This design was run with a modified .lib file in place of the original IHP SG13G2 PDK's. Gate delays, capacitances and power were changed (see the excerpt below), so these are not the results of the original IHP SG13G2. The PDK's .lef, .gds and wire RC files are unchanged.

<file path="src/rtl/psg_register_writer.sv">
// SN76489-style latch/data byte decoder for the PSG control registers.
// A valid/ready handshake with a programmable busy window stands in for the chip's READY pin.
module psg_register_writer #(
    parameter int ATTENUATION_CONTROL_BITS = 4,
    parameter int FREQUENCY_COUNTER_BITS   = 10,
    parameter int NOISE_CONTROL_BITS       = 3,
    parameter int BUSY_CYCLES              = 32
) (
    input  logic                                  clk,
    input  logic                                  reset,
    input  logic [7:0]                            wr_data,
    input  logic                                  wr_valid,
    output logic                                  wr_ready,
    output logic [4*ATTENUATION_CONTROL_BITS-1:0] attn_o,
    output logic [3*FREQUENCY_COUNTER_BITS-1:0]   tone_freq_o,
    output logic [NOISE_CONTROL_BITS-1:0]         noise_ctrl_o,
    output logic                                  noise_lfsr_reset,
    output logic [2:0]                            latched_reg_o
);
    localparam int AW = ATTENUATION_CONTROL_BITS;
    localparam int FW = FREQUENCY_COUNTER_BITS;
    localparam int NW = NOISE_CONTROL_BITS;
    localparam int CW = (BUSY_CYCLES > 1) ? $clog2(BUSY_CYCLES) : 1;

    typedef enum logic {IDLE, BUSY} state_t;

    typedef struct packed {
        logic [1:0] chan;
        logic       is_attn;
    } latch_t;

    state_t             state_q, state_d;
    logic [CW-1:0]      busy_cnt_q, busy_cnt_d;
    logic [3:0][AW-1:0] attn_q, attn_d;
    logic [2:0][FW-1:0] tone_q, tone_d;
    logic [NW-1:0]      noise_q, noise_d;
    latch_t             latch_q, latch_d;
    logic               lfsr_rst_q, lfsr_rst_d;
    latch_t             target;
    logic               xfer;

    assign wr_ready = (state_q == IDLE);
    assign xfer     = wr_valid && wr_ready;

    // Busy window: counter is loaded with N-1 so ready stays low for exactly N cycles.
    always_comb begin
        state_d    = state_q;
        busy_cnt_d = busy_cnt_q;
        case (state_q)
            IDLE: begin
                if (xfer && (BUSY_CYCLES > 0)) begin
                    state_d    = BUSY;
                    busy_cnt_d = CW'(BUSY_CYCLES - 1);
                end
            end
            BUSY: begin
                if (busy_cnt_q == '0) begin
                    state_d = IDLE;
                end else begin
                    busy_cnt_d = busy_cnt_q - CW'(1);
                end
            end
            default: state_d = IDLE;
        endcase
    end

    // A latch byte retargets first, so both byte kinds share the same register write path.
    always_comb begin
        attn_d     = attn_q;
        tone_d     = tone_q;
        noise_d    = noise_q;
        latch_d    = latch_q;
        lfsr_rst_d = 1'b0;
        target     = latch_q;
        if (xfer) begin
            if (wr_data[7]) begin
                target  = {wr_data[6:5], wr_data[4]};
                latch_d = target;
            end
            if (target.is_attn) begin
                attn_d[target.chan] = AW'(wr_data[3:0]);
            end else if (target.chan == 2'd3) begin
                noise_d    = NW'(wr_data[2:0]);
                lfsr_rst_d = 1'b1;
            end else if (wr_data[7]) begin
                tone_d[target.chan][3:0] = wr_data[3:0];
            end else begin
                tone_d[target.chan] = {(FW-4)'(wr_data[5:0]), tone_q[target.chan][3:0]};
            end
        end
    end

    always_ff @(posedge clk) begin
        if (reset) begin
            state_q    <= IDLE;
            busy_cnt_q <= '0;
            attn_q     <= '1;
            tone_q     <= '0;
            noise_q    <= '0;
            latch_q    <= '0;
            lfsr_rst_q <= 1'b0;
        end else begin
            state_q    <= state_d;
            busy_cnt_q <= busy_cnt_d;
            attn_q     <= attn_d;
            tone_q     <= tone_d;
            noise_q    <= noise_d;
            latch_q    <= latch_d;
            lfsr_rst_q <= lfsr_rst_d;
        end
    end

    assign attn_o           = attn_q;
    assign tone_freq_o      = tone_q;
    assign noise_ctrl_o     = noise_q;
    assign noise_lfsr_reset = lfsr_rst_q;
    assign latched_reg_o    = latch_q;

endmodule

</file>
<file path="config.mk">
export PLATFORM = ihp-sg13g2
export DESIGN_NAME = psg_register_writer
export DESIGN_NICKNAME = d
export VERILOG_FILES = /design/src/rtl/psg_register_writer.sv
export SDC_FILE = /design/constraint.sdc
export NUM_CORES = 1
export LEC_CHECK = 0
export BUFFER_PORTS_ARGS = -buffer_cell sg13g2_buf_2
export CORE_AREA = 20 20 113 153
export DETAILED_ROUTE_END_ITERATION = 8
export DIE_AREA = 0 0 133 173
export GPL_TIMING_DRIVEN = 1
export LIB_FILES = /design/modified/sg13g2_stdcell_typ_1p20V_25C.lib
export PLACE_DENSITY = 0.7
export SYNTH_ARGS = -nofsm -noshare
export SYNTH_HDL_FRONTEND = slang
export SYNTH_SLANG_ARGS = --single-unit
export TNS_END_PERCENT = 100
</file>
<file path="constraint.sdc">
create_clock -name clk -period 1.04 [get_ports clk]
set_input_delay 0.104 -clock clk [delete_from_list [all_inputs] [get_ports clk]]
set_output_delay 0.104 -clock clk [all_outputs]
set_load 0.02 [all_outputs]
</file>
<file path="ihp-sg13g2_excerpts/config.mk">
# Excerpt of ihp-sg13g2/config.mk
# A value set with ?= is a default, which the design's own settings replace.
export DONT_USE_CELLS += \
sg13g2_lgcp_1 \
sg13g2_sighold \
sg13g2_slgcp_1 \
sg13g2_dfrbp_2
export IO_PLACER_V ?= Metal2
export IO_PLACER_H ?= Metal3
export MIN_ROUTING_LAYER    ?= Metal2
export MAX_ROUTING_LAYER    ?= Metal5
</file>
<file path="ihp-sg13g2_excerpts/tech.lef">
# Excerpt of ihp-sg13g2/lef/sg13g2_tech.lef
LAYER Metal1
  TYPE ROUTING ;
  DIRECTION HORIZONTAL ;
  PITCH 0.42 ;
  WIDTH 0.16 ;
END Metal1
LAYER Metal2
  TYPE ROUTING ;
  DIRECTION VERTICAL ;
  PITCH 0.48 ;
  WIDTH 0.20 ;
END Metal2
LAYER Metal3
  TYPE ROUTING ;
  DIRECTION HORIZONTAL ;
  PITCH 0.42 ;
  WIDTH 0.20 ;
END Metal3
LAYER Metal4
  TYPE ROUTING ;
  DIRECTION VERTICAL ;
  PITCH 0.48 ;
  WIDTH 0.20 ;
END Metal4
LAYER Metal5
  TYPE ROUTING ;
  DIRECTION HORIZONTAL ;
  PITCH 0.42 ;
  WIDTH 0.20 ;
END Metal5
# Excerpt of ihp-sg13g2/lef/sg13g2_stdcell.lef
SITE CoreSite
  CLASS CORE ;
  SIZE 0.48 BY 3.78 ;
END CoreSite
</file>
<file path="ihp-sg13g2_excerpts/setRC.tcl">
# Excerpt of ihp-sg13g2/setRC.tcl
# kohm/um and pF/um, for estimates until the routed wires are extracted.
set_layer_rc -layer Metal2 -resistance 2.53519E-03 -capacitance 1.69121E-04
set_layer_rc -layer Metal3 -resistance 1.54329E-03 -capacitance 1.82832E-04
set_layer_rc -layer Metal4 -resistance 6.31424E-04 -capacitance 1.66454E-04
set_layer_rc -layer Metal5 -resistance 6.84051E-04 -capacitance 8.57431E-05
set_wire_rc -signal -resistance 2.07259E-03 -capacitance 1.73072E-04
set_wire_rc -clock -resistance 2.48603E-03 -capacitance 1.44812E-04
</file>
<file path="ihp-sg13g2_excerpts/modified/cells.lib">
/* Modified .lib (not the original IHP SG13G2 values) */
/* Excerpt of the modified library that the flow read. Cells: for some kinds of gate, the type with
   the most total area after synthesis of the first run. It also covers part of the worst setup path
   after layout of the first run. Some of that path's arcs have their delay table, with only the
   index points near the path's slews and loads. Where several tables fit an arc's edges, the
   slowest sets its delay; tables that set no delay on this path are left out. Further tables are
   examples, with their first few index points only. Everything else is left out. */
/* /design/modified/sg13g2_stdcell_typ_1p20V_25C.lib (modified) */
library (sg13g2_stdcell_typ_1p20V_25C) {
  delay_model : table_lookup;
  capacitive_load_unit (1,pf);
  leakage_power_unit : "1pW";
  time_unit : "1ns";
  voltage_unit : "1V";
  input_threshold_pct_fall : 50;
  input_threshold_pct_rise : 50;
  nom_voltage : 1.2;
  output_threshold_pct_fall : 50;
  output_threshold_pct_rise : 50;
  slew_lower_threshold_pct_fall : 20;
  slew_lower_threshold_pct_rise : 20;
  slew_upper_threshold_pct_fall : 80;
  slew_upper_threshold_pct_rise : 80;
  power_lut_template (POWER_7x7ds1) {
    variable_1 : input_transition_time;
    variable_2 : total_output_net_capacitance;
  }
  lu_table_template (TIMING_DELAY_7x7ds1) {
    variable_1 : input_net_transition;
    variable_2 : total_output_net_capacitance;
  }
  power_lut_template (passive_POWER_7x1ds1) {
    variable_1 : input_transition_time;
  }
  cell (sg13g2_a21oi_1) {
    area : 9.072;
    cell_leakage_power : 244.981;
    pin (Y) {
      direction : "output";
      function : "!((A1*A2)+B1)";
      max_capacitance : 0.3;
      internal_power () {
        related_pin : "B1";
        rise_power (POWER_7x7ds1) {
          index_1 ("0.0186, 0.0966");
          index_2 ("0.001, 0.0234, 0.039");
          values ( \
            "0.00260164, 0.00312072, 0.00307284", \
            "0.00253268, 0.00283201, 0.00288773" \
          );
        }
      }
    }
    pin (A1) {
      direction : "input";
      capacitance : 0.00201933;
      rise_capacitance : 0.00200057;
      fall_capacitance : 0.00203809;
    }
    pin (A2) {
      direction : "input";
      capacitance : 0.00204316;
      rise_capacitance : 0.0020742;
      fall_capacitance : 0.00201212;
    }
    pin (B1) {
      direction : "input";
      capacitance : 0.00192845;
      rise_capacitance : 0.0019757;
      fall_capacitance : 0.00188122;
    }
  }
  cell (sg13g2_a21oi_2) {
    area : 14.5152;
    pin (Y) {
      direction : "output";
      function : "!((A1*A2)+B1)";
      max_capacitance : 0.6;
      timing () {
        related_pin : "A1";
        timing_sense : negative_unate;
        timing_type : combinational;
        cell_fall (TIMING_DELAY_7x7ds1) {
          index_1 ("0.0186, 0.0966");
          index_2 ("0.001, 0.0468");
          values ( \
            "0.0451181, 0.167036", \
            "0.0796549, 0.219575" \
          );
        }
      }
    }
    pin (A1) {
      direction : "input";
      capacitance : 0.00389474;
      rise_capacitance : 0.00385793;
      fall_capacitance : 0.00393153;
    }
    pin (A2) {
      direction : "input";
      capacitance : 0.00407379;
      rise_capacitance : 0.00413481;
      fall_capacitance : 0.00401276;
    }
    pin (B1) {
      direction : "input";
      capacitance : 0.00377887;
      rise_capacitance : 0.00387371;
      fall_capacitance : 0.00368404;
    }
  }
  cell (sg13g2_and2_1) {
    area : 9.072;
    cell_leakage_power : 194.03;
    pin (X) {
      direction : "output";
      function : "(A*B)";
      max_capacitance : 0.3;
      timing () {
        related_pin : "A";
        timing_sense : positive_unate;
        timing_type : combinational;
        cell_rise (TIMING_DELAY_7x7ds1) {
          index_1 ("0.0186, 0.0966");
          index_2 ("0.001, 0.0234, 0.039");
          values ( \
            "0.0616567, 0.125626, 0.16627", \
            "0.0915931, 0.156468, 0.197041" \
          );
        }
      }
    }
    pin (A) {
      direction : "input";
      capacitance : 0.00211032;
      rise_capacitance : 0.00211183;
      fall_capacitance : 0.00210881;
    }
    pin (B) {
      direction : "input";
      capacitance : 0.00210498;
      rise_capacitance : 0.00214928;
      fall_capacitance : 0.00206067;
    }
  }
  cell (sg13g2_buf_1) {
    area : 7.2576;
    cell_leakage_power : 233.872;
    pin (X) {
      direction : "output";
      function : "A";
      max_capacitance : 0.3;
      timing () {
        related_pin : "A";
        timing_sense : positive_unate;
        timing_type : combinational;
        cell_fall (TIMING_DELAY_7x7ds1) {
          index_1 ("0.0186, 0.0966");
          index_2 ("0.001, 0.0234");
          values ( \
            "0.0663999, 0.135943", \
            "0.107706, 0.179091" \
          );
        }
      }
    }
    pin (A) {
      direction : "input";
      capacitance : 0.00187861;
      rise_capacitance : 0.00190297;
      fall_capacitance : 0.00185426;
    }
  }
  cell (sg13g2_dfrbpq_1) {
    area : 48.9888;
    cell_leakage_power : 827.036;
    pin (Q) {
      direction : "output";
      function : "IQ";
      max_capacitance : 0.3;
    }
    pin (CLK) {
      direction : "input";
      capacitance : 0.00218805;
      rise_capacitance : 0.00234579;
      fall_capacitance : 0.00200402;
      internal_power () {
        rise_power (passive_POWER_7x1ds1) {
          index_1 ("0.0186, 0.0966, 0.174");
          values ( \
            "0.00972118, 0.00938124, 0.00940447" \
          );
        }
      }
    }
    pin (D) {
      direction : "input";
      capacitance : 0.0011215;
      rise_capacitance : 0.00111353;
      fall_capacitance : 0.00112948;
    }
    pin (RESET_B) {
      direction : "input";
      capacitance : 0.00401846;
      rise_capacitance : 0.00402631;
      fall_capacitance : 0.00401192;
    }
    ff (IQ,IQN) {
      clear : "RESET_B'";
      clocked_on : "CLK";
      next_state : "D";
    }
  }
  cell (sg13g2_dfrbpq_2) {
    area : 50.8032;
    pin (Q) {
      direction : "output";
      function : "IQ";
      max_capacitance : 0.6;
      timing () {
        related_pin : "CLK";
        timing_sense : non_unate;
        timing_type : rising_edge;
        cell_fall (TIMING_DELAY_7x7ds1) {
          index_1 ("0.0186, 0.0966, 0.174");
          index_2 ("0.001, 0.0468");
          values ( \
            "0.168464, 0.231461", \
            "0.206417, 0.269341", \
            "0.231985, 0.294904" \
          );
        }
      }
    }
    pin (CLK) {
      direction : "input";
      capacitance : 0.00219546;
      rise_capacitance : 0.00235347;
      fall_capacitance : 0.00201111;
    }
    pin (D) {
      direction : "input";
      capacitance : 0.00112439;
      rise_capacitance : 0.00111653;
      fall_capacitance : 0.00113226;
    }
    pin (RESET_B) {
      direction : "input";
      capacitance : 0.00405327;
      rise_capacitance : 0.00406145;
      fall_capacitance : 0.00404645;
    }
    ff (IQ,IQN) {
      clear : "RESET_B'";
      clocked_on : "CLK";
      next_state : "D";
    }
  }
  cell (sg13g2_inv_1) {
    area : 5.4432;
    cell_leakage_power : 128.527;
    pin (Y) {
      direction : "output";
      function : "!(A)";
      max_capacitance : 0.3;
      timing () {
        related_pin : "A";
        timing_sense : negative_unate;
        timing_type : combinational;
        cell_rise (TIMING_DELAY_7x7ds1) {
          index_1 ("0.0186, 0.0966, 0.174");
          index_2 ("0.001, 0.0234");
          values ( \
            "0.0252946, 0.104423", \
            "0.0489951, 0.156676", \
            "0.0608349, 0.198067" \
          );
        }
      }
    }
    pin (A) {
      direction : "input";
      capacitance : 0.00249468;
      rise_capacitance : 0.0025397;
      fall_capacitance : 0.00244967;
    }
  }
  cell (sg13g2_mux2_1) {
    area : 18.144;
    cell_leakage_power : 403.996;
    pin (X) {
      direction : "output";
      function : "(!S*A0)+(S*A1)";
      max_capacitance : 0.3;
      timing () {
        related_pin : "A0";
        timing_sense : positive_unate;
        timing_type : combinational;
        cell_rise (TIMING_DELAY_7x7ds1) {
          index_1 ("0.0186, 0.0966, 0.174");
          index_2 ("0.001, 0.0234");
          values ( \
            "0.0699862, 0.132546", \
            "0.101446, 0.1643", \
            "0.122854, 0.1865" \
          );
        }
      }
    }
    pin (A0) {
      direction : "input";
      capacitance : 0.00186297;
      rise_capacitance : 0.00189142;
      fall_capacitance : 0.00183451;
    }
    pin (A1) {
      direction : "input";
      capacitance : 0.00193269;
      rise_capacitance : 0.00196102;
      fall_capacitance : 0.00190435;
    }
    pin (S) {
      direction : "input";
      capacitance : 0.00338371;
      rise_capacitance : 0.00341472;
      fall_capacitance : 0.0033527;
    }
  }
  cell (sg13g2_nand2_1) {
    area : 7.2576;
    cell_leakage_power : 178.74;
    pin (Y) {
      direction : "output";
      function : "!(A*B)";
      max_capacitance : 0.3;
      timing () {
        related_pin : "A";
        timing_sense : negative_unate;
        timing_type : combinational;
        cell_rise (TIMING_DELAY_7x7ds1) {
          index_1 ("0.0186, 0.0966");
          index_2 ("0.001, 0.0234, 0.039");
          values ( \
            "0.0204462, 0.0781743, 0.117086", \
            "0.039335, 0.116562, 0.156862" \
          );
        }
      }
      internal_power () {
        related_pin : "B";
        rise_power (POWER_7x7ds1) {
          index_1 ("0.0186, 0.0966, 0.174");
          index_2 ("0.001, 0.0234");
          values ( \
            "0.00251278, 0.00270283", \
            "0.00231626, 0.00252747", \
            "0.00246613, 0.00244804" \
          );
        }
      }
    }
    pin (A) {
      direction : "input";
      capacitance : 0.00239532;
      rise_capacitance : 0.00242994;
      fall_capacitance : 0.0023607;
    }
    pin (B) {
      direction : "input";
      capacitance : 0.00247184;
      rise_capacitance : 0.0025697;
      fall_capacitance : 0.00237397;
    }
  }
  cell (sg13g2_nor2b_1) {
    area : 9.072;
    cell_leakage_power : 216.228;
    pin (Y) {
      direction : "output";
      function : "!(A+!B_N)";
      max_capacitance : 0.3;
      timing () {
        related_pin : "A";
        timing_sense : negative_unate;
        timing_type : combinational;
        cell_rise (TIMING_DELAY_7x7ds1) {
          index_1 ("0.0186, 0.0966");
          index_2 ("0.001, 0.0234");
          values ( \
            "0.0395606, 0.188259", \
            "0.0652446, 0.227763" \
          );
        }
      }
    }
    pin (A) {
      direction : "input";
      capacitance : 0.00222184;
      rise_capacitance : 0.00227801;
      fall_capacitance : 0.00216568;
    }
    pin (B_N) {
      direction : "input";
      capacitance : 0.00172211;
      rise_capacitance : 0.00174506;
      fall_capacitance : 0.00169916;
    }
  }
  cell (sg13g2_o21ai_1) {
    area : 9.072;
    cell_leakage_power : 186.161;
    pin (Y) {
      direction : "output";
      function : "!((A1+A2)*B1)";
      max_capacitance : 0.3;
      timing () {
        related_pin : "B1";
        timing_sense : negative_unate;
        timing_type : combinational;
        when : "(!A1 * A2)";
        cell_rise (TIMING_DELAY_7x7ds1) {
          index_1 ("0.0186, 0.0966");
          index_2 ("0.001, 0.0234");
          values ( \
            "0.0332884, 0.131906", \
            "0.0634898, 0.187015" \
          );
        }
      }
    }
    pin (A1) {
      direction : "input";
      capacitance : 0.0023938;
      rise_capacitance : 0.00245957;
      fall_capacitance : 0.00232803;
    }
    pin (A2) {
      direction : "input";
      capacitance : 0.00237183;
      rise_capacitance : 0.00250455;
      fall_capacitance : 0.0022391;
    }
    pin (B1) {
      direction : "input";
      capacitance : 0.00227884;
      rise_capacitance : 0.00234273;
      fall_capacitance : 0.00221494;
    }
  }
  cell (sg13g2_or3_1) {
    area : 12.7008;
    cell_leakage_power : 282.861;
    pin (X) {
      direction : "output";
      function : "(A+B+C)";
      max_capacitance : 0.3;
      timing () {
        related_pin : "A";
        timing_sense : positive_unate;
        timing_type : combinational;
        cell_fall (TIMING_DELAY_7x7ds1) {
          index_1 ("0.0186, 0.0966");
          index_2 ("0.001, 0.0234");
          values ( \
            "0.123657, 0.193355", \
            "0.148775, 0.218617" \
          );
        }
      }
    }
    pin (A) {
      direction : "input";
      capacitance : 0.00223104;
      rise_capacitance : 0.00224014;
      fall_capacitance : 0.00222195;
    }
    pin (B) {
      direction : "input";
      capacitance : 0.00217376;
      rise_capacitance : 0.00220537;
      fall_capacitance : 0.00214216;
    }
    pin (C) {
      direction : "input";
      capacitance : 0.00206665;
      rise_capacitance : 0.00214948;
      fall_capacitance : 0.00198383;
    }
  }
  cell (sg13g2_tiehi) {
    area : 7.2576;
    cell_leakage_power : 93.4864;
    pin (L_HI) {
      direction : "output";
      function : "1";
    }
  }
}
</file>
The following results are with the modified .lib, not the original.
Word-level counts from Yosys, hierarchy flattened. Cells that the tools add are included.

Flip-flop bits (word level): 59. Output and inout bits: 54.

Add/sub/neg operators: 1. Order comparisons: 2. Eq/ne operators: 3. Multiplexer cells: 21. Bitwise operators: 4. Reductions and logical operators: 8.

Operators by type and width (number): bitwise mux 30 bit (2); demux 10 bit (select 2 bit) (2); two-way mux 30 bit (1); binary-select mux 10 bit (select 2 bit) (1); bitwise mux 16 bit (1); two-way mux 4 bit (3); two-way mux 10 bit (1); two-way mux 5 bit (2); case mux 5 bit (2 select lines) (1); demux 4 bit (select 2 bit) (1); two-way mux 3 bit (2); AND reduction 3 bit (2); logical NOT 5 bit (1); subtractor 5 x 1 -> 5 bit (second input constant) (1); inverter 1 bit (4); AND reduction 2 bit (2); < comparator 2 x 3 -> 1 bit (second input constant) (1); two-way mux 1 bit (3); OR reduction 3 bit (1); equality test 2 bit (second input constant) (1); >= comparator 2 x 1 -> 1 bit (second input constant) (1); logical AND 1 bit (2); != test 2 x 1 -> 1 bit (second input constant) (1); != test 2 bit (second input constant) (1); case mux 1 bit (2 select lines) (1).

Logic depth before layout (Yosys ltp). Gate-level depths: netlist of the first run.

Depth in word-level cells: 9. Mapped depth: 8. Gate-level depth less buffers: 5.

Worst setup path after synthesis of the first run. No wires, ideal clock.

Path type: flip-flop to flip-flop. From: reg latch_q, in the netlist latched_reg_o[1]. To: reg tone_q, in the netlist tone_freq_o[3]. Library setup time: 120 ps. Arrival time: 1017 ps. Data required time: 920 ps. Path slack: -96 ps. Stages on the path, launching flop included: 7. Path buffers: 1. Cells stage by stage: dfrbpq_1 -> buf_1 -> nor2b_1 -> a221oi_1 -> a21o_1 -> a21oi_1 -> a21o_1.

Longest elaborated chain between the ends: 8. Elaborated cells between the ends (all ways): 17.

RTL lines: from (decl) (RTL line 37) `latch_t latch_q, latch_d;`; from (signal assigned) (RTL line 108) `latch_q <= latch_d;`; two-way mux 3 bit (*); two-way mux 3 bit (*) (RTL line 75) `if (xfer) begin`; < comparator 2 x 3 -> 1 bit (implied by the code) or >= comparator 2 x 1 -> 1 bit (tied branches) (RTL line 86, 88); logical AND 1 bit (implied by the code) (RTL line 86, 88); two-way mux 10 bit (implied by the code) or two-way mux 4 bit (tied branches) (RTL line 88, 86); demux 10 bit (select 2 bit) (on tied branches) (RTL line 88, 86); bitwise mux 30 bit (on tied branches) (RTL line 88, 86); two-way mux 30 bit (RTL line 85) `end else if (wr_data[7]) begin`; to (signal assigned) (RTL line 106) `tone_q <= tone_d;`; to (decl) (RTL line 35) `logic [2:0][FW-1:0] tone_q, tone_d;`.

Mark *: on every way between the ends. The rest lies on a longest branch, timed or not. The select of a mux whose other input is x is not followed. A chain may end at the register's enable or synchronous reset.

Worst setup path after layout of the first run. Same ends and word-level chain as after synthesis.

The excerpt's cells in the synthesized netlist of the first run.
Instances and area: dfrbpq_1 (number 59, area 2890.3 um2); nand2_1 (number 58, area 420.9 um2); a21oi_1 (number 29, area 263.1 um2); o21ai_1 (number 27, area 244.9 um2); nor2b_1 (number 16, area 145.2 um2); mux2_1 (number 7, area 127.0 um2); a21oi_2 (number 7, area 101.6 um2); buf_1 (number 13, area 94.3 um2); inv_1 (number 7, area 38.1 um2); and2_1 (number 4, area 36.3 um2); or3_1 (number 1, area 12.7 um2); tiehi (number 1, area 7.3 um2); other types (18) (number 86, area 887.0 um2); total (number 315, area 5268.8 um2).

Worst setup path after layout of the first run, arc by arc. Loads are pin plus wire capacitance. Wire resistance can move a delay away from a plain table lookup.

Path type: flip-flop to flip-flop. Launch clock arrival: 0.4020 ns.

Arc by arc: dfrbpq_2 (arc CLK->Q, edge in and out rise->fall, input wire delay 0.0000 ns, input transition 0.0395 ns, load capacitance 0.0217 pF, arc delay 0.2069 ns, output arrival 0.6089 ns); buf_1 (arc A->X, edge in and out fall->fall, input wire delay 0.0005 ns, input transition 0.0463 ns, load capacitance 0.0113 pF, arc delay 0.1133 ns, output arrival 0.7227 ns); or3_1 (arc A->X, edge in and out fall->fall, input wire delay 0.0001 ns, input transition 0.0555 ns, load capacitance 0.0062 pF, arc delay 0.1518 ns, output arrival 0.8745 ns); o21ai_1 (arc B1->Y, edge in and out fall->rise, input wire delay 0.0000 ns, input transition 0.0397 ns, load capacitance 0.0195 pF, arc delay 0.1284 ns, output arrival 1.0029 ns); a21o_1 (arc A2->X, edge in and out rise->rise, input wire delay 0.0003 ns, input transition 0.2804 ns, load capacitance 0.0044 pF, arc delay 0.2229 ns, output arrival 1.2260 ns); a21oi_2 (arc A1->Y, edge in and out rise->fall, input wire delay 0.0000 ns, input transition 0.0472 ns, load capacitance 0.0037 pF, arc delay 0.0653 ns, output arrival 1.2914 ns); a21o_1 (arc B1->X, edge in and out fall->fall, input wire delay 0.0000 ns, input transition 0.0714 ns, load capacitance 0.0021 pF, arc delay 0.1441 ns, output arrival 1.4354 ns).

Arrival time: 1.4354 ns. Data required time: 1.3297 ns. Path slack: -0.1057 ns.

The following results are with the modified .lib, not the original.
==> results of run 1 <==
==> power by group <==
group	switching, mW	internal [mW]
combinational	0.223	0.193
clock	0.604	1.16
sequential	0.0269	2.69
==> sequential cells by signal, indices dropped and copies added, names as in the netlist <==
name,flops
state_q,1
attn_o,16
noise_lfsr_reset,1
latched_reg_o,3
busy_cnt_q,5
noise_ctrl_o,3
tone_freq_o,30
==> per-stage QoR <==
stage / power, mW / area [um^2] / hold WS (ns) / setup TNS (ns)
after floorplan: 2.959 / 5752 / 0.2130 / -0.08544
after global placement: 3.073 / 6528 / 0.2919 / -3.033
after detailed placement: 3.078 / 6528 / 0.2940 / -4.135
after CTS: 4.891 / 7392 / 0.02535 / -1.669
after global routing: 5.094 / 7659 / 0.03806 / -5.864
final: 4.897 / 7659 / 0.03596 / -2.135
==> final cells by class <==
class                      instances  area (um^2)  area share (%)
tie                               59        428.2           5.591
sequential                        59         2896           37.81
inverter                           7        38.10          0.4975
timing repair buffer             145         1393           18.19
multi-input combinational        228         2400           31.34
clock buffer                      31        502.6           6.562
==> per-layer routing <==
layer / wire length [um] / vias to the layer above / share of wire [%]
Metal1: - / 1476 / -
Metal3: 4776 / 58 / 39
Metal2: 6966 / 1247 / 57
Metal5: 43 / - / 0.35
Metal4: 343 / 2 / 2.8
==> cells in the final DEF, fill, tap and decap left out <==
| cell | n |
|---|---|
| buf_2 | 77 |
| buf_1 | 66 |
| tiehi | 59 |
| dfrbpq_1 | 56 |
| nand2_2 | 30 |
| nand2_1 | 28 |
| o21ai_1 | 27 |
| a21oi_2 | 27 |
| buf_8 | 25 |
| nand2b_1 | 18 |
| nor2b_1 | 14 |
| nand3_1 | 12 |
| nor2_1 | 11 |
| a21oi_1 | 9 |
| nor2_2 | 8 |
| inv_1 | 7 |
| mux2_1 | 7 |
| dlygate4sd3_1 | 7 |
| a21o_1 | 6 |
| a22oi_1 | 6 |
| nor2b_2 | 4 |
| and2_1 | 4 |
| nor3_2 | 3 |
| a221oi_1 | 3 |
| dfrbpq_2 | 3 |
| nand2b_2 | 2 |
| nor3_1 | 2 |
| nand4_1 | 2 |
| nand3b_1 | 1 |
| or3_1 | 1 |
| or2_1 | 1 |
| and3_2 | 1 |
| nor4_2 | 1 |
| buf_4 | 1 |
==> worst max-delay path: cells and delay by family, from the launching register on <==
family | cells | cell delay [ns]
AOI/OAI and AO/OA | 4 | 0.56
buffers and inverters | 1 | 0.11
DFF | 1 | 0.21
and+or+nand+nor | 1 | 0.15
==> synthesized netlist by cell type, drive strengths merged <==
cell | n | area (um^2)
a21o | 6 | 76.20
a21oi | 36 | 364.7
a221oi | 3 | 43.55
a22oi | 6 | 65.09
and2 | 4 | 36.29
and3 | 1 | 12.70
buf | 20 | 197.8
dfrbpq | 59 | 2890
inv | 7 | 38.10
mux2 | 7 | 127.0
nand2 | 58 | 420.9
nand2b | 20 | 181.4
nand3 | 12 | 108.9
nand3b | 1 | 12.70
nand4 | 2 | 21.77
nor2 | 19 | 145.2
nor2b | 18 | 170.6
nor3 | 5 | 59.88
nor4 | 1 | 21.77
o21ai | 27 | 244.9
or2 | 1 | 9.072
or3 | 1 | 12.70
tiehi | 1 | 7.258
==> kinds of logic (layout without fill, tap and decap cells) <==
logic type | after synthesis | count (layout) | synth area share, %
simple gates | 143 | 143 | 23.04
compound gates | 78 | 78 | 15.08
flops | 59 | 59 | 54.86
buf+inv | 27 | 183 | 4.477
mux | 7 | 7 | 2.411
other cells | 1 | 59 | 0.1377
==> what timing repair did <==
action / in CTS / in global routing
pin swaps: 22 / 36
gates cloned: 0 / 0
gates resized for setup: 36 / 42
setup buffers: 11 / 6
hold buffers: 7 / 0
endpoints found under the hold margin: 12 / 0
setup endpoints to repair: 47 / 53
==> final timing paths <==
check,cells after the start,from,slack (ns),endpoint
min reg2reg,2,tone_freq_o[7],0.30,tone_freq_o[7]
min,3,reset,0.04,busy_cnt_q[0]
max reg2reg,6,latched_reg_o[1],-0.11,tone_freq_o[3]
max,6,latched_reg_o[1],-0.11,tone_freq_o[3]
==> impl_metrics.env, run 1 <==
export IMPL_fill_cells=623
export IMPL_avgViaCountPerCell=5.261
export IMPL_crit_arrival_ns=1.44
export IMPL_setup_slack_ns=-0.1057
export IMPL_fin_crit_ns=1.146
export IMPL_hold_viol_final=0
export IMPL_use_metal4_pct=0
export IMPL_cap_viol_max_count=0
export IMPL_gr_max_usage_layer="Metal2"
export IMPL_first_global_vias=2930
export IMPL_dpl_worst_slack_ns=-0.1844
export IMPL_startpoint_type="flip-flop"
export IMPL_hold_path_class="in -> reg"
export IMPL_max_stage_delay_ns=0.22
export IMPL_drt_pass1_iter_count=4
export IMPL_drive_gt1_share_pct=34.40
export IMPL_cts_root_buf="buf_4"
export IMPL_fin_util_pct=64.32
export IMPL_fmax_mhz=872.8
export IMPL_hpwlAfterDp_um=9062
export IMPL_finalSetupViolCount=45
export IMPL_antenna_left=0
export IMPL_peakVddDrop_uv=17990
export IMPL_slew_headroom_pct=88.82
export IMPL_cts_tree="built"
export IMPL_synth_seq_cells=59
export IMPL_avgSynthCellArea_um2=16.73
export IMPL_rsz0062_at_grt="yes"
export IMPL_ys_seq_area_share_pct=54.86
export IMPL_ys_warn_count=1
export IMPL_fin_crit_sh_pct=110.2
export IMPL_clkTransAtPathRegs_ns=0.04
export IMPL_cp_cell_sequence="buf_1, or3_1, o21ai_1, a21o_1, a21oi_2, a21o_1"
export IMPL_io_pins=65
export IMPL_metal2_usage_pct=19.73
export IMPL_insertion_delay_ns=0.40
export IMPL_synthesis_area_mm2=0.005269
export IMPL_violations="max-fanout violations, negative setup slack"
export IMPL_synth_cell_type_count=30
export IMPL_path_max_fanout=6
export IMPL_grt_pass1_wl_um=18960
export IMPL_endpoint_kind="flip-flop"
export IMPL_drc=0
export IMPL_core_region_area_mm2=0.01191
export IMPL_io_buffer_count=64
export IMPL_p_leak_nw=532.5
export IMPL_grt_max_degree=17
export IMPL_clk_path_buf_depth=2
export IMPL_die_x_um=133
export IMPL_gr_usage_metal3_pct=11.18
export IMPL_overflow=0
export IMPL_initial_utilization_pct=44.25
export IMPL_cts_sinks=59
export IMPL_post_place_cells=476
export IMPL_slew_viol_final=0
export IMPL_htreeDepth=4
export IMPL_p_per_area_mw_per_mm2=639.4
export IMPL_wl_um=12130
export IMPL_cts_made_buffers=17
export IMPL_crit_top_cell="a21o_1"
export IMPL_worstMarginPinSlew_ns=0.2803
export IMPL_synthCells=315
export IMPL_dieArea_mm2=0.02301
export IMPL_antennaDiodeCount=0
export IMPL_cp_slowest_cell="a21o_1"
export IMPL_row_count=34
export IMPL_wl_per_cell_um=22.93
export IMPL_syn2layout_area_growth_pct=45.35
export IMPL_drv_fanout=1
export IMPL_status="complete, but fails checks"
export IMPL_grt_usage_pct=7.484
export IMPL_vias=2783
export IMPL_taps=0
export IMPL_required_ns=1.33
export IMPL_crit_type="reg -> reg"
export IMPL_antenna_found_initial=0
export IMPL_place_gp_congestion=0.5170
export IMPL_fin_skew_ns=0.004258
export IMPL_nNetsFinal=528
export IMPL_first_iter_violations=118
export IMPL_die_h_um=173
export IMPL_stdcell_count=529
Note: power is estimated with default switching activity, not from simulation.
==> run 2, diff against run 1 <==
--- a/config.mk
+++ b/config.mk
@@ -5,13 +5,14 @@
 export SDC_FILE = /design/constraint.sdc
 export NUM_CORES = 1
 export LEC_CHECK = 0
+export ABC_CLOCK_PERIOD_IN_PS = 1040
 export BUFFER_PORTS_ARGS = -buffer_cell sg13g2_buf_2
-export CORE_AREA = 20 20 113 153
+export CORE_AREA = 20 20 118 160
 export DETAILED_ROUTE_END_ITERATION = 8
-export DIE_AREA = 0 0 133 173
+export DIE_AREA = 0 0 138 180
 export GPL_TIMING_DRIVEN = 1
 export LIB_FILES = /design/modified/sg13g2_stdcell_typ_1p20V_25C.lib
-export PLACE_DENSITY = 0.7
+export REMOVE_ABC_BUFFERS = 1
 export SYNTH_ARGS = -nofsm -noshare
 export SYNTH_HDL_FRONTEND = slang
 export SYNTH_SLANG_ARGS = --single-unit
The following results are with the modified .lib, not the original.
==> run 2 against run 1 <==
Effect of this change:
- the run still ends with max-fanout violations, negative setup slack unresolved
- routed wire length fell by 0.32%
- hold slack got worse by 0.0064 ns
- non-clock buffer count fell by 11
- flip-flop and latch count did not move
- core utilization fell by 7.8 points
- clock skew rose by 0.0028 ns
- via count fell by 2.7%
- clock power fell by 6%
- design area fell by 2.2%
- sequential power barely moved
- critical path type unchanged
- largest cell class unchanged
==> impl_metrics.env, run 2 (synthesis results as in run 1) <==
export IMPL_die_h_um=180
export IMPL_antennaDiodeCount=0
export IMPL_clkTransAtPathRegs_ns=0.04
export IMPL_cap_viol_max_count=0
export IMPL_wl_um=12090
export IMPL_hold_path_class="in -> reg"
export IMPL_drt_pass1_iter_count=4
export IMPL_finalSetupViolCount=26
export IMPL_grt_max_degree=17
export IMPL_startpoint_type="flip-flop"
export IMPL_fin_crit_ns=1.094
export IMPL_place_gp_congestion=0.5255
export IMPL_drv_fanout=1
export IMPL_hold_viol_final=0
export IMPL_slew_viol_final=0
export IMPL_finalInstanceArea_mm2=0.007493
export IMPL_stdcell_count=509
export IMPL_worst_r2r_startpoint="latched_reg_o[2]"
export IMPL_placed_area_mm2=0.006501
export IMPL_final_common_cell="buf_2"
export IMPL_overflow=0
export IMPL_r2r_setup_slack_ns=-0.05
export IMPL_avgViaCountPerCell=5.320
export IMPL_grt_usage_pct=6.866
export IMPL_cts_tree="built"
export IMPL_row_count=36
export IMPL_insertion_delay_ns=0.40
export IMPL_worstMarginPinSlew_ns=0.2903
export IMPL_crit_arrival_ns=1.37
export IMPL_antenna_found_initial=0
export IMPL_fmax_mhz=913.7
export IMPL_violations="max-fanout violations, negative setup slack"
export IMPL_wl_per_cell_um=23.75
export IMPL_fin_skew_ns=0.007079
export IMPL_die_x_um=138
export IMPL_cp_startpoint="latched_reg_o[2]"
export IMPL_clk_path_buf_depth=2
export IMPL_cp_slowest_cell="dfrbpq_2"
export IMPL_path_max_fanout=7
export IMPL_p_leak_nw=680.2
export IMPL_drc=0
export IMPL_mostFrequentLayoutCells="buf_2 (75), tiehi (59), dfrbpq_1 (55)"
export IMPL_min_delay_start="wr_data[0]"
export IMPL_initial_utilization_pct=39.74
export IMPL_max_stage_delay_ns=0.23
export IMPL_gr_max_usage_layer="Metal2"
export IMPL_first_iter_violations=158
export IMPL_antenna_left=0
export IMPL_taps=0
export IMPL_cp_cell_sequence="or3_1, o21ai_1, buf_1, nand2_2, a21oi_2, a21o_1"
export IMPL_hpwlAfterDp_um=9183
export IMPL_dieArea_mm2=0.02484
export IMPL_crit_type="reg -> reg"
export IMPL_first_global_vias=2714
export IMPL_htreeDepth=4
export IMPL_gr_usage_metal3_pct=9.284
export IMPL_use_metal4_pct=0
export IMPL_peakVddDrop_uv=8548
export IMPL_syn2layout_area_growth_pct=42.22
export IMPL_p_per_area_mw_per_mm2=639.6
export IMPL_io_pins=65
export IMPL_metal2_usage_pct=19.41
export IMPL_cts_sinks=59
export IMPL_cts_root_buf="buf_4"
export IMPL_endpoint_kind="flip-flop"
export IMPL_post_place_cells=474
export IMPL_largest_reg_flops=30
export IMPL_core_region_area_mm2=0.01326
export IMPL_nNetsFinal=517
export IMPL_rsz0062_at_grt="yes"
export IMPL_required_ns=1.32
export IMPL_drive_gt1_share_pct=33.20
export IMPL_setup_slack_ns=-0.05447
export IMPL_grt_pass1_wl_um=18640
export IMPL_slew_headroom_pct=88.42
export IMPL_p_total_mw=4.793
export IMPL_status="complete, but fails checks"
export IMPL_vias=2708
export IMPL_fin_crit_sh_pct=105.2
export IMPL_cts_made_buffers=17
export IMPL_io_buffer_count=64
[run 2: cell count changes in the layout (fill, tap and decap cells not counted), moves of 2 or more]
cell	delta
nand2_1	+5
buf_1	-17
nand2_2	-5
a21oi_2	-8
nor2b_1	+2
a21oi_1	+8
buf_16	+2
buf_2	-2
nor2b_2	-2
nand2b_2	+2
nand2b_1	-2
dlygate4sd3_1	-2
[run 2: routing by layer]
| metal | wire length [um] | share of wire [%] |
|---|---|---|
| Metal2 | 7006 | 58 |
| Metal3 | 4674 | 39 |
| Metal4 | 391 | 3.2 |
| Metal5 | 18 | 0.15 |
[run 2: worst paths after layout]
| path | depth (start not counted) | end |
|---|---|---|
| max | 6 | tone_freq_o[3] |
| min | 3 | attn_o[0] |
| max reg2reg | 6 | tone_freq_o[3] |
| min reg2reg | 2 | tone_freq_o[18] |
[run 2: final cells by class]
class                   count  area (um^2)
clock buffers              22        437.3
flip-flops and latches     59         2898
repair buffers            134         1352
tie cells                  59        428.2
fillers                   752         5766
multi-input cells         228         2339
inverters                   7        39.92
[run 2: report_power, final]
group	internal [mW]	switching [mW]	total [mW]
logic	0.193	0.220	0.413
clock network	1.08	0.584	1.66
registers	2.69	0.0272	2.72
total	3.96	0.832	4.79
[run 2: repair_timing]
action,CTS,global route
endpoints found under the hold margin,15,0
setup buffers,4,4
pin swaps,23,35
gates resized for setup,26,49
hold buffers,5,0
endpoints found under the setup margin,51,56
[run 2: worst max-delay path: cells and delay by family, from the launching register on]
kind	cells	cell delay [ns]
AO/OA/AOI/OAI	3	0.36
buffers and inverters	1	0.18
flip-flops	1	0.23
AND/OR/NAND/NOR	2	0.19
[run 2: per-stage QoR]
stage	utilization, %	hold WS [ns]	setup WS [ns]	setup TNS, ns
2_1_floorplan	-	0.1581	-0.04100	-0.3031
3_3_place_gp	49.03	0.2895	-0.1344	-3.415
3_5_place_dp	49.03	0.2942	-0.1826	-4.694
4_1_cts	54.21	0.01532	-0.04032	-0.5576
5_1_grt	56.51	0.008815	-0.1462	-3.701
6_report	56.51	0.02953	-0.05447	-0.5248
==> run 3, diff against run 2 <==
--- a/config.mk
+++ b/config.mk
@@ -13,6 +13,7 @@
 export GPL_TIMING_DRIVEN = 1
 export LIB_FILES = /design/modified/sg13g2_stdcell_typ_1p20V_25C.lib
 export REMOVE_ABC_BUFFERS = 1
+export SKIP_LAST_GASP = 1
 export SYNTH_ARGS = -nofsm -noshare
 export SYNTH_HDL_FRONTEND = slang
 export SYNTH_SLANG_ARGS = --single-unit
The following results are with the modified .lib, not the original.
==> run 3 against run 2 <==
Effect of this change:
- combinational power fell by 2%
- core utilization fell by 0.36 points
- critical path depth did not move
- clock power barely moved
- critical endpoint unchanged
- design area fell by 0.63%
- global-route usage did not move
- the flow still finishes with violations (max-fanout violations, negative setup slack)
- largest power group unchanged
- power fell by 0.26%
- die area did not move
- via count rose by 0.89%
- worst setup slack got worse by 0.0090 ns
- clock-buffer cell count did not move
- sequential share of layout area rose by 0.24 points
==> impl_metrics.env, run 3 (synthesis results as in run 1) <==
export IMPL_core_region_area_mm2=0.01326
export IMPL_slew_headroom_pct=88.46
export IMPL_fill_cells=756
export IMPL_io_pins=65
export IMPL_wl_um=12060
export IMPL_dieArea_mm2=0.02484
export IMPL_cts_made_buffers=17
export IMPL_p_int_mw=3.957
export IMPL_fin_crit_ns=1.103
export IMPL_io_buffer_count=64
export IMPL_min_delay_start="wr_data[0]"
export IMPL_drc=0
export IMPL_required_ns=1.32
export IMPL_worstMarginPinSlew_ns=0.2894
export IMPL_antenna_found_initial=0
export IMPL_die_h_um=180
export IMPL_mostFrequentLayoutCells="buf_2 (75), tiehi (59), dfrbpq_1 (55)"
export IMPL_htreeDepth=4
export IMPL_p_per_area_mw_per_mm2=642.0
export IMPL_place_gp_congestion=0.5255
export IMPL_netSwitchingFraction_pct=17.22
export IMPL_wl_per_cell_um=23.75
export IMPL_clkTransAtPathRegs_ns=0.04
export IMPL_grt_usage_pct=6.866
export IMPL_crit_type="reg -> reg"
export IMPL_worst_r2r_startpoint="latched_reg_o[2]"
export IMPL_clk_path_buf_depth=2
export IMPL_violations="max-fanout violations, negative setup slack"
export IMPL_whs_endpoint="attn_o[0]"
export IMPL_rsz0062_at_grt="yes"
export IMPL_path_max_fanout=7
export IMPL_r2r_end="tone_freq_o[3]"
export IMPL_cap_viol_max_count=0
export IMPL_cts_root_buf="buf_4"
export IMPL_grt_max_degree=17
export IMPL_grt_pass1_wl_um=18640
export IMPL_final_common_cell="buf_2"
export IMPL_drive_gt1_share_pct=31.89
export IMPL_peakVddDrop_uv=8456
export IMPL_fmax_mhz=906.2
export IMPL_fin_crit_sh_pct=106.1
export IMPL_avgViaCountPerCell=5.378
export IMPL_slew_viol_final=0
export IMPL_die_x_um=138
export IMPL_taps=0
export IMPL_finalInstanceArea_mm2=0.007446
export IMPL_pwr_share_clk_pct=34.7
export IMPL_r2r_cells=6
export IMPL_seqPwrFrac_pct=56.8
export IMPL_fin_skew_ns=0.008934
export IMPL_switching_power_mw=0.8232
export IMPL_insertion_delay_ns=0.41
export IMPL_status="complete, but fails checks"
export IMPL_drt_pass1_iter_count=5
export IMPL_endpoint_kind="flip-flop"
export IMPL_comb_power_share_pct=8.5
export IMPL_hold_path_class="in -> reg"
export IMPL_cts_tree="built"
export IMPL_cp_cell_sequence="or3_1, o21ai_1, buf_1, nand2_2, a21oi_2, a21o_1"
export IMPL_finalSetupViolCount=29
export IMPL_cp_slowest_cell="dfrbpq_2"
export IMPL_crit_arrival_ns=1.38
export IMPL_r2r_setup_slack_ns=-0.06
export IMPL_p_leak_nw=682.2
export IMPL_placed_area_mm2=0.006501
export IMPL_antennaDiodeCount=0
export IMPL_first_global_vias=2714
export IMPL_row_count=36
export IMPL_vias=2732
export IMPL_nNetsFinal=516
export IMPL_worstHoldPathCells=3
export IMPL_syn2layout_area_growth_pct=41.32
export IMPL_cts_sinks=59
export IMPL_hold_viol_final=0
export IMPL_largest_reg_flops=30
export IMPL_fin_util_pct=56.16
export IMPL_startpoint_type="flip-flop"
export IMPL_setup_slack_ns=-0.06347
export IMPL_overflow=0
export IMPL_max_stage_delay_ns=0.23
export IMPL_hpwlAfterDp_um=9183
export IMPL_first_iter_violations=164
export IMPL_antenna_left=0
export IMPL_drv_fanout=1
export IMPL_initial_utilization_pct=39.74
==> run 3: cell count changes in the layout (fill, tap and decap cells not counted), sizes merged <==
cell  change
buf       -1
==> run 3: worst max-delay path, delay by kind of cell, from the launching register on <==
kind / cells / cell delay, ns
buffers and inverters: 1 / 0.18
AND/OR/NAND/NOR: 2 / 0.20
flip-flops: 1 / 0.23
AO/OA/AOI/OAI: 3 / 0.36
==> run 3: area by class of cell <==
cell class	count	area (um^2)	share of cell area, %
Clock buffer	22	437.3	5.872
Inverter	7	39.92	0.5361
Timing Repair Buffer	133	1328	17.84
Multi-Input combinational cell	228	2315	31.09
Tie cell	59	428.2	5.750
Sequential cell	59	2898	38.91
==> run 3: how the worst max path moves through the flow <==
stage,startpoint,endpoint,cells past startpoint
floorplan,latched_reg_o[0],tone_freq_o[24],5
global placement,wr_data[7],tone_freq_o[3],7
detailed placement,wr_data[7],attn_o[0],7
CTS,latched_reg_o[2],attn_o[0],5
global route,latched_reg_o[2],tone_freq_o[3],6
finish,latched_reg_o[2],tone_freq_o[3],6
==> run 3: routing by layer <==
layer   global-route usage [%]  routed length (um)  share of wire, %
Metal3                   9.284                4666                39
Metal5                       0                  60              0.50
Metal4                       0                 451               3.7
Metal2                   19.41                6886                57
==> run 3: repair_timing <==
| action | 4_1_cts | 5_1_grt |
|---|---|---|
| setup buffers | 4 | 3 |
| endpoints found under the setup margin | 51 | 56 |
| endpoints found under the hold margin | 15 | 0 |
| gates resized for setup | 26 | 41 |
| pin swaps | 22 | 30 |
| hold buffers | 5 | 0 |
==> run 3: metrics by stage <==
step	power (mW)	std cells	hold WS (ns)	setup WS, ns	setup TNS (ns)
2_1_floorplan	2.911	353	0.1581	-0.04100	-0.3031
3_3_place_gp	3.073	474	0.2895	-0.1344	-3.415
3_5_place_dp	3.079	474	0.2942	-0.1826	-4.694
4_1_cts	4.779	505	0.01532	-0.04032	-0.5605
5_1_grt	4.973	508	0.008815	-0.1462	-3.796
6_report	4.780	508	0.02903	-0.06347	-0.6780
==> run 3: power groups by stage <==
stage	clock, mW	sequential (mW)	combinational [mW]
6_report	1.66	2.72	0.406
4_1_cts	1.70	2.71	0.371
3_3_place_gp	0	2.74	0.332
2_1_floorplan	0	2.76	0.151
5_1_grt	1.80	2.72	0.450
3_5_place_dp	0	2.74	0.337
